`src/rtl/fib_sequencer.sv`:
```
// Free-running Fibonacci term generator: steps F(0)..F(N-1), one term per clock,
// then parks on the last term until the next reset.
module fib_sequencer #(
  parameter int N     = 10,
  parameter int WIDTH = 32
) (
  input  logic             clk,
  input  logic             reset,
  output logic [WIDTH-1:0] fib_out,
  output logic [5:0]       fib_idx,
  output logic             done
);

  typedef enum logic {
    RUN,
    HOLD
  } state_t;

  localparam logic [5:0] LAST_IDX = 6'(N - 1);

  state_t           state;
  logic [WIDTH-1:0] nxt;

  // fib_out is the cur register; nxt may wrap past the last term but is never exposed.
  always_ff @(posedge clk or negedge reset) begin
    if (!reset) begin
      state   <= RUN;
      fib_out <= '0;
      nxt     <= WIDTH'(1);
      fib_idx <= '0;
      done    <= 1'b0;
    end else begin
      case (state)
        RUN: begin
          if (fib_idx == LAST_IDX) begin
            // Only reachable with N==1, where the first term is already the last.
            state <= HOLD;
            done  <= 1'b1;
          end else begin
            fib_out <= nxt;
            nxt     <= fib_out + nxt;
            fib_idx <= fib_idx + 6'd1;
            if (fib_idx + 6'd1 == LAST_IDX) begin
              state <= HOLD;
              done  <= 1'b1;
            end
          end
        end
        HOLD: begin
          done <= 1'b1;
        end
        default: begin
          state <= RUN;
        end
      endcase
    end
  end

endmodule

```
`config.mk`:
```
export PLATFORM = asap7
export DESIGN_NAME = fib_sequencer
export DESIGN_NICKNAME = d
export VERILOG_FILES = /design/src/rtl/fib_sequencer.sv
export SDC_FILE = /design/constraint.sdc
export NUM_CORES = 1
export LEC_CHECK = 0
export BUFFER_PORTS_ARGS = -buffer_cell BUFx2_ASAP7_75t_R
export CORE_ASPECT_RATIO = 1.2
export CORE_MARGIN = 1
export CORE_UTILIZATION = 35
export CORNER = WC
export DETAILED_ROUTE_END_ITERATION = 8
export PLACE_DENSITY = 0.61
export SKIP_CTS_REPAIR_TIMING = 1
export SYNTH_ARGS = -nofsm -noshare
export SYNTH_HDL_FRONTEND = slang
export SYNTH_SLANG_ARGS = --single-unit
```
`constraint.sdc`:
```
# times in ps, capacitances in fF
create_clock -name clk -period 640 [get_ports clk]
set_clock_uncertainty 15 [all_clocks]
set_input_delay 64 -clock clk [delete_from_list [all_inputs] [get_ports clk]]
set_output_delay 64 -clock clk [all_outputs]
set_load 0.5 [all_outputs]
```
==> out/results.txt, run 1 <==
peak supply drop = 0.847 mV
flip-flop and latch area = 27.3 sq um
Port-buffer cells = 40
WP data arrival = 663 ps
top-area cell type share of the netlist area = 0.319
Tot GR Track Use = 0.0682
Placed Cells = 852
full die area = 312 sq um
Die Width = 16.3 um
deepest clock path buffer count = 2
ys flop type = DFFASRHQNx1
Synth area leader = DFFASRHQNx1
DRT iter0 DRCs = 126
TritonCTS Buffers = 9
CTS H-tree lvls = 3
Vias/cell = 6.57
P per Cell Area = 1400 nW/um^2
total of warnings raised by yosys = 1
Setup Viol. Count Final = 0
switch share = 0.349
internal power = 86.6 uW
Synth Register Bits = 72
CTS tree = done
wire length per cell = 1.96 um
CP Launch Type = flip-flop
DR DRC count = 0
hold crit path type = in2async
fin cells = 871
Syn Inst Count = 629
Seq/Total Area, Yosys = 0.319
Rows = 63
post-route ant nets = 0
Cell variety after synth = 41
part of the power in registers = 0.426
Setup TNS = 0 ps
Initial DRT Pass Iterations = 3
via count = 5,721
global-route wire length before repair = 2.68 mm
Clock Sink Count = 72
gpl congestion = 0.553
list of most frequent post-synthesis cells = DFFASRHQNx1, NAND2x1, OA21x2, INVx1, XNOR2x2
most common cell in the netlist = DFFASRHQNx1
Max Clk Rate = 1630 MHz
top cells by area, synth = DFFASRHQNx1, OA21x2, NAND2x1, XNOR2x2, XOR2x2
HPWL after detailed placement = 1.35 mm
Least-Margin Pin Slew = 204 ps
fraction of registers with async set/reset = 1.00
Clk network pwr share = 0.530
FILL cells = 1,268
Cell Area, Synth = 85.7 sq um
Initial Util = 0.353
Crit. End Element = flip-flop
Crit path top cell by count = OA21x2
unrepaired setup endpoints after global routing = no
GRT overflow = 0
critical path class = reg2reg
num ports = 41
Psw = 47.1 uW
Max Cap Violations = 0
Max stage delay on crit path = 105 ps
Mean Syn Cell Area = 0.136 sq um
area of the core = 242 sq um
Clock Latency Late Sink = 98 ps
Final Cycle Share = 0.959
area delta synth->final = 12.4%
layout cell share with drive strength beyond 1 = 0.412
leakage = 1240 nW
CP max FO = 6
ANT cells = 0
vias in the first global route = 5,252
slowest stage cell, crit path = DFFASRHQNx1
Root Driver = BUFx4
pin count of the biggest net entering global routing = 44
Nets = 743
WP data required = 689 ps
Die Span Y = 19.1 um
drt total wl = 1.70 mm
Final Critical Period = 614 ps
max-slew violation count = 0
hold violation total from the final report = 0
Cell Chain, Critical Path = INVx1 > FAx1 > MAJx2 > MAJx2 > OA21x2 > OA211x2 > OA21x2 > OA211x2 > OA21x2 > XNOR2x1
Comb power frac = 0.044
slew margin rel. = 0.363
footprint of the multi-input gates = 53.2 sq um
outcome = finished, final reports clean
clock slew seen by the registers of the worst setup and hold paths = 39 ps
cell usage in the layout (no fill, tap or decap), drive strengths merged, types with 3 or more instances in the layout:
| cell | instances |
|---|---|
| DFFASRHQN | 72 |
| TIEHI | 72 |
| NAND2 | 72 |
| BUF | 71 |
| OA21 | 63 |
| INV | 63 |
| XNOR2 | 47 |
| AND2 | 30 |
| XOR2 | 29 |
| OR2 | 29 |
| OAI21 | 25 |
| AND3 | 24 |
| MAJ | 22 |
| AO21 | 18 |
| NOR2 | 14 |
| AND4 | 14 |
| AOI21 | 11 |
| OA211 | 10 |
| OR3 | 9 |
| OR4 | 8 |
| AO221 | 7 |
| OA22 | 4 |
| AOI211 | 4 |
| NOR3 | 4 |
| NAND3 | 3 |
worst paths after layout:
kind | start | end | slack (ps) | cells past startpoint
max | fib_out[1] | nxt[26] | 26 | 10
min | reset | nxt[23] | 17 | 3
max reg2reg | fib_out[1] | nxt[26] | 26 | 10
min reg2reg | fib_idx[0] | fib_idx[0] | 70 | 1
max in group asynchronous | reset | fib_out[31] | 436 | 4
min in group clk | fib_idx[0] | fib_idx[0] | 70 | 1
registers in the layout (all words and copies together) (netlist names):
signal / count
done: 1
fib_idx: 6
fib_out: 32
nxt: 32
state: 1
critical path, delay by kind of cell (launching register included):
family / cells / cell delay (ps)
AOI/OAI and AO/OA: 5 / 251
DFF: 1 / 105
adders and majority gates: 3 / 148
buffers and inverters: 1 / 42
xor gates and xnor gates: 1 / 18
cell type report:
| type | count | area share |
|---|---|---|
| clock buffer | 10 | 0.0114 |
| multi-input combinational | 466 | 0.552 |
| tap | 126 | 0.0381 |
| tie | 72 | 0.0327 |
| timing repair buffer | 61 | 0.0474 |
| sequential | 72 | 0.283 |
| clock inverter | 6 | 0.00863 |
| inverter | 58 | 0.0263 |
cells by family after synthesis:
family	share of synthesized area
AND/OR/NAND/NOR	0.227
adder cells (fa/ha/maj)	0.0361
buffers and inverters	0.0601
XOR/XNOR	0.144
other	0.000511
AO/OA/AOI/OAI	0.213
flip-flops	0.319
layer usage:
| metal | track usage | part of all wire | routed length, um | up-vias |
|---|---|---|---|---|
| M5 | 0.0209 | 0.024 | 41 | 0 |
| M6 | 0 | 0 | 0 | 0 |
| M3 | 0.143 | 0.52 | 887 | 171 |
| M2 | 0.152 | 0.41 | 697 | 3260 |
| M4 | 0.0154 | 0.045 | 77 | 37 |
| M1 | - | - | - | 2253 |
| M7 | 0 | 0 | 0 | - |
stage by stage:
step / hold slack [ps] / cell area (sq um) / total power, mW / util / setup WS (ps)
2_1_floorplan: 6.16 / 88.8 / 0.0628 / - / 49.3
3_3_place_gp: 68.0 / 94.2 / 0.0651 / 0.388 / 43.6
3_5_place_dp: 68.6 / 94.2 / 0.0652 / 0.388 / 32.3
4_1_cts: -22.8 / 96.1 / 0.136 / 0.396 / 25.6
5_1_grt: 17.7 / 96.3 / 0.141 / 0.397 / 15.9
6_report: 16.9 / 96.3 / 0.135 / 0.397 / 26.0
power by group through the flow:
stage	Clock [mW]	Combinational (mW)	Sequential (mW)
after global placement	0	0.00568	0.0595
after detailed placement	0	0.00569	0.0595
after global routing	0.0767	0.00649	0.0575
after CTS	0.0728	0.00568	0.0575
final	0.0715	0.00594	0.0575
after floorplan	0	0.00330	0.0595
Power figures use the tool's default switching activity.
==> run 2, diff against run 1 <==
--- a/config.mk
+++ b/config.mk
@@ -8,2 +8,3 @@
 export BUFFER_PORTS_ARGS = -buffer_cell BUFx2_ASAP7_75t_R
+export CAP_MARGIN = 20
 export CORE_ASPECT_RATIO = 1.2
==> constraint.sdc (replaced) <==
# times in ps, capacitances in fF
create_clock -name clk -period 640 [get_ports clk]
set_clock_uncertainty 15 [all_clocks]
set_input_delay 32 -clock clk [delete_from_list [all_inputs] [get_ports clk]]
set_output_delay 32 -clock clk [all_outputs]
set_load 0.5 [all_outputs]
==> run 2 against run 1 <==
Hold slack improved by 0.89 ps; core utilization rose by 0.26 points; largest cell class unchanged; sequential power barely moved; non-clock buffer count rose by 5; highest routed layer unchanged.
==> out/results.txt, run 2 (same netlist as run 1, synthesis figures left out) <==
CP Launch Type = flip-flop (unchanged)
R2R Path End = nxt[26] (unchanged)
final design utilization = 0.400 (was 0.397)
GRT overflow = 0 (unchanged)
Setup Viol. Count Final = 0 (unchanged)
P per Cell Area = 1400 nW/um^2 (about the same)
Crit. End Element = flip-flop (unchanged)
DRT iter0 DRCs = 123 (was 126)
layout cell share with drive strength beyond 1 = 0.416 (was 0.412)
setup ws final = 31.5 ps (was 26.0 ps)
top flop regs = fib_out x32, nxt x32, fib_idx x6 (unchanged)
leakage = 1250 nW (was 1240 nW)
num ports = 41 (unchanged)
CP Launch Point = fib_out[1] (unchanged)
unrepaired setup endpoints after global routing = no (unchanged)
register-to-register path setup slack = 32 ps (was 26 ps)
Min Hold Slack = 17.8 ps (was 16.9 ps)
hold violation total from the final report = 0 (unchanged)
WP data arrival = 657 ps (was 663 ps)
gpl congestion = 0.551 (was 0.553)
area of the core = 242 sq um (unchanged)
WP data required = 688 ps (was 689 ps)
Root Driver = BUFx4 (unchanged)
Clock Latency Late Sink = 98 ps (about the same)
Setup TNS = 0 ps (unchanged)
CTS H-tree lvls = 3 (unchanged)
global-route wire length before repair = 2.72 mm (was 2.68 mm)
CTS tree = done (unchanged)
worst reg-to-reg path cell count = 10 (unchanged)
Die Width = 16.3 um (unchanged)
critical path class = reg2reg (unchanged)
outcome = finished, final reports clean (unchanged)
Max Cap Violations = 0 (unchanged)
Port-buffer cells = 40 (unchanged)
Max Clk Rate = 1640 MHz (was 1630 MHz)
HPWL after detailed placement = 1.36 mm (was 1.35 mm)
Vias/cell = 6.69 (was 6.57)
hold crit path type = in2async (unchanged)
full die area = 312 sq um (unchanged)
max-slew violation count = 0 (unchanged)
clock slew seen by the registers of the worst setup and hold paths = 40 ps (was 39 ps)
CP max FO = 6 (unchanged)
Clock Sink Count = 72 (unchanged)
pin count of the biggest net entering global routing = 43 (was 44)
Least-Margin Pin Slew = 154 ps (was 204 ps)
area delta synth->final = 13.2% (was 12.4%)
Initial Util = 0.353 (unchanged)
via count = 5,858 (was 5,721)
wire length per cell = 1.98 um (was 1.96 um)
most frequent cells in the layout = DFFASRHQNx1, TIEHIx1, NAND2x1, OA21x2, BUFx2 (was DFFASRHQNx1, TIEHIx1, NAND2x1, OA21x2, INVx1)
Initial DRT Pass Iterations = 2 (was 3)
DR DRC count = 0 (unchanged)
Final Critical Period = 608 ps (was 614 ps)
deepest clock path buffer count = 2 (unchanged)
Final Cycle Share = 0.951 (was 0.959)
ANT cells = 0 (unchanged)
vias in the first global route = 5,309 (was 5,252)
Rows = 63 (unchanged)
post-route ant nets = 0 (unchanged)
TritonCTS Buffers = 9 (unchanged)
Tot GR Track Use = 0.0691 (was 0.0682)
slew margin rel. = 0.518 (was 0.363)
peak supply drop = 0.924 mV (was 0.847 mV)
Die Span Y = 19.1 um (unchanged)
Placement Setup Slack = 39.0 ps (was 32.3 ps)
drt total wl = 1.73 mm (was 1.70 mm)
Nets = 748 (was 743)
worst r2r src = fib_out[1] (unchanged)
-- run 2: changes by cell type in the layout (fill, tap and decap cells not counted) --
cell,previous run,this run
BUFx2,57,61
INVx5,1,2
BUFx6f,0,1
INVx6,2,0
CKINVDCx5p33,1,2
-- run 2: how the worst max path moves through the flow --
stage / cells past startpoint / end / slack (ps)
global route: 10 / nxt[26] / 16
CTS: 10 / nxt[26] / 32
floorplan: 10 / nxt[16] / 49
global placement: 10 / nxt[26] / 45
detailed placement: 10 / nxt[26] / 39
finish: 10 / nxt[26] / 32
-- run 2: worst max-delay path, cell delays in order, from the launching register on --
cell	delay [ps]
DFFASRHQNx1	104
INVx1	39
FAx1	46
MAJx2	54
MAJx2	46
OA21x2	50
OA211x2	64
OA21x2	46
OA211x2	49
OA21x2	41
XNOR2x1	17
-- run 2: metrics by stage --
| stage | total power [mW] | cell area, sq um | std cells |
|---|---|---|---|
| final | 0.135 | 97.0 | 876 |
| after floorplan | 0.0628 | 88.8 | 700 |
| after CTS | 0.136 | 96.4 | 870 |
| after global routing | 0.141 | 97.0 | 876 |
| after global placement | 0.0651 | 94.3 | 854 |
| after detailed placement | 0.0651 | 94.3 | 854 |
-- run 2: cell type report --
type,instances,area (sq um)
tie,72,3.15
fill,1255,146
multi-input combinational,466,53.2
timing repair buffer,66,5.00
clock inverter,6,1.02
tap,126,3.67
sequential,72,27.3
inverter,58,2.54
clock buffer,10,1.09
-- run 2: layer usage --
metal	routed length (um)	track usage	vias up
M3	895	0.145	173
M7	0	0	-
M5	45	0.0203	0
M6	0	0	0
M2	706	0.154	3379
M1	-	-	2262
M4	85	0.0163	44
-- run 2: power breakdown --
part	internal (mW)	leakage [nW]	switching (mW)
sequential	0.0574	134	0
clock	0.0287	28.3	0.0429
combinational	0.000666	1090	0.00457
==> run 3, diff against run 2 <==
- CORE_ASPECT_RATIO: 1.2 -> 2
==> run 3 against run 2 <==
Routed wire length is 10% higher; hold slack about the same; design area increased by 2.2%; first-iteration DRC count down 21%; maximum frequency barely moved; global-route usage up 0.68 points; flip-flop and latch count did not move; die area up 1.1%; clock power up 28%; sequential share of layout area is 0.60 points lower; power increased by 15%.
==> out/results.txt, run 3 (same netlist as run 1, synthesis figures left out) <==
Clk network pwr share = 0.588 (was 0.529)
fin cells = 914 (was 876)
WP data required = 675 ps (was 688 ps)
register-to-register path setup slack = 32 ps (about the same)
Rows = 81 (was 63)
deepest clock path buffer count = 2 (unchanged)
leakage = 1270 nW (was 1250 nW)
layout cell share with drive strength beyond 1 = 0.418 (was 0.416)
post-route ant nets = 0 (unchanged)
Die Width = 13.1 um (was 16.3 um)
Post-DP Area = 95.7 sq um (was 94.3 sq um)
internal power = 102 uW (was 86.7 uW)
clock slew seen by the registers of the worst setup and hold paths = 28 ps (was 40 ps)
CP max FO = 6 (unchanged)
max-slew violation count = 0 (unchanged)
top flop regs = fib_out x32, nxt x32, fib_idx x6 (unchanged)
slew margin rel. = 0.542 (was 0.518)
Comb power frac = 0.040 (was 0.047)
pin count of the biggest net entering global routing = 40 (was 43)
gpl congestion = 0.605 (was 0.551)
worst reg-to-reg path cell count = 10 (unchanged)
Final Cycle Share = 0.950 (was 0.951)
WP data arrival = 643 ps (was 657 ps)
Max Cap Violations = 0 (unchanged)
ANT cells = 0 (unchanged)
critical path class = reg2reg (unchanged)
outcome = finished, final reports clean (unchanged)
Setup Viol. Count Final = 0 (unchanged)
Clock Latency Late Sink = 81 ps (was 98 ps)
area of the core = 241 sq um (was 242 sq um)
Setup TNS = 0 ps (unchanged)
TritonCTS Buffers = 9 (unchanged)
R2R Path End = nxt[16] (was nxt[26])
Final Critical Period = 608 ps (about the same)
part of the power in registers = 0.371 (was 0.425)
Clock Sink Count = 72 (unchanged)
Placed Cells = 893 (was 854)
hold violation total from the final report = 0 (unchanged)
Root Driver = BUFx8 (was BUFx4)
Initial DRT Pass Iterations = 4 (was 2)
most frequent cells in the layout = DFFASRHQNx1, TIEHIx1, NAND2x1, OA21x2, BUFx2 (unchanged)
Psw = 52.8 uW (was 47.5 uW)
P per Cell Area = 1570 nW/um^2 (was 1400 nW/um^2)
switch share = 0.339 (was 0.351)
area delta synth->final = 15.7% (was 13.2%)
GRT overflow = 0 (unchanged)
Vias/cell = 6.45 (was 6.69)
FILL cells = 1,304 (was 1,255)
Initial Util = 0.356 (was 0.353)
CP Launch Type = flip-flop (unchanged)
worst r2r src = fib_out[1] (unchanged)
post-route cell area = 99.1 sq um (was 97.0 sq um)
num ports = 41 (unchanged)
CTS tree = done (unchanged)
Port-buffer cells = 40 (unchanged)
Max Clk Rate = 1640 MHz (about the same)
DRT iter0 DRCs = 97 (was 123)
Least-Margin Pin Slew = 147 ps (was 154 ps)
Tot GR Track Use = 0.0759 (was 0.0691)
vias in the first global route = 5,566 (was 5,309)
DR DRC count = 0 (unchanged)
global-route wire length before repair = 2.96 mm (was 2.72 mm)
Crit. End Element = flip-flop (unchanged)
unrepaired setup endpoints after global routing = no (unchanged)
HPWL after detailed placement = 1.53 mm (was 1.36 mm)
peak supply drop = 1.06 mV (was 0.924 mV)
Nets = 750 (was 748)
full die area = 315 sq um (was 312 sq um)
hold crit path type = in2async (unchanged)
wire length per cell = 2.09 um (was 1.98 um)
CTS H-tree lvls = 3 (unchanged)
drt total wl = 1.91 mm (was 1.73 mm)
via count = 5,891 (was 5,858)
Die Span Y = 24.1 um (was 19.1 um)
run 3: cell types whose count changed in the layout (fill, tap and decap cells not counted):
| cell | delta |
|---|---|
| BUFx2 | +2 |
| BUFx3 | -1 |
| BUFx4 | -9 |
| BUFx5 | -1 |
| BUFx6f | +2 |
| BUFx8 | +8 |
| CKINVDCx6p67 | +1 |
| INVx5 | -1 |
| INVx6 | +1 |
run 3: worst max path at each step:
stage | cells past startpoint | start | to | slack (ps)
after floorplan | 10 | nxt[1] | nxt[16] | 49
after global placement | 10 | fib_out[1] | nxt[26] | 41
after detailed placement | 10 | fib_out[1] | nxt[16] | 35
after CTS | 10 | fib_out[1] | nxt[16] | 31
after global routing | 10 | fib_out[1] | nxt[16] | 13
final | 10 | fib_out[1] | nxt[16] | 32
run 3: per-stage QoR:
step / power (mW) / util / worst slack, ps / hold WS, ps
after floorplan: 0.0628 / - / 49.3 / -25.8
after CTS: 0.157 / 0.409 / 31.0 / -38.5
final: 0.156 / 0.411 / 31.8 / 17.8
after global routing: 0.162 / 0.411 / 13.4 / 17.1
after global placement: 0.0652 / 0.397 / 41.3 / 54.2
after detailed placement: 0.0652 / 0.397 / 35.3 / 55.6
run 3: power groups by stage:
stage	sequential (mW)	clock (mW)	combinational, mW
6_report	0.0579	0.0918	0.00632
3_5_place_dp	0.0595	0	0.00573
3_3_place_gp	0.0595	0	0.00569
5_1_grt	0.0578	0.0974	0.00695
2_1_floorplan	0.0595	0	0.00330
4_1_cts	0.0579	0.0935	0.00573
run 3: critical path, stage by stage (launching register included):
cell and delay, ps:
DFFASRHQNx1 100, INVx1 40, FAx1 47, MAJx2 54, MAJx2 46, OA21x2 52
OR5x2 80, AND3x1 31, XNOR2x2 39, AND2x2 30, XNOR2x2 42
run 3: layout make-up:
class,count,area (sq um),area share
Clock buffer,9,1.57,0.0159
Clock inverter,7,1.39,0.0140
Inverter,58,2.54,0.0256
Multi-Input combinational cell,466,53.2,0.537
Sequential cell,72,27.3,0.275
Tap cell,162,4.72,0.0477
Tie cell,72,3.15,0.0318
Timing Repair Buffer,68,5.23,0.0528
run 3: metal layers:
metal	GRT usage	vias to the layer above	wire, um
M7	0	-	0
M6	0	0	0
M5	0.0257	0	63
M4	0.0153	38	85
M3	0.182	196	1150
M2	0.140	3389	609
M1	-	2268	-
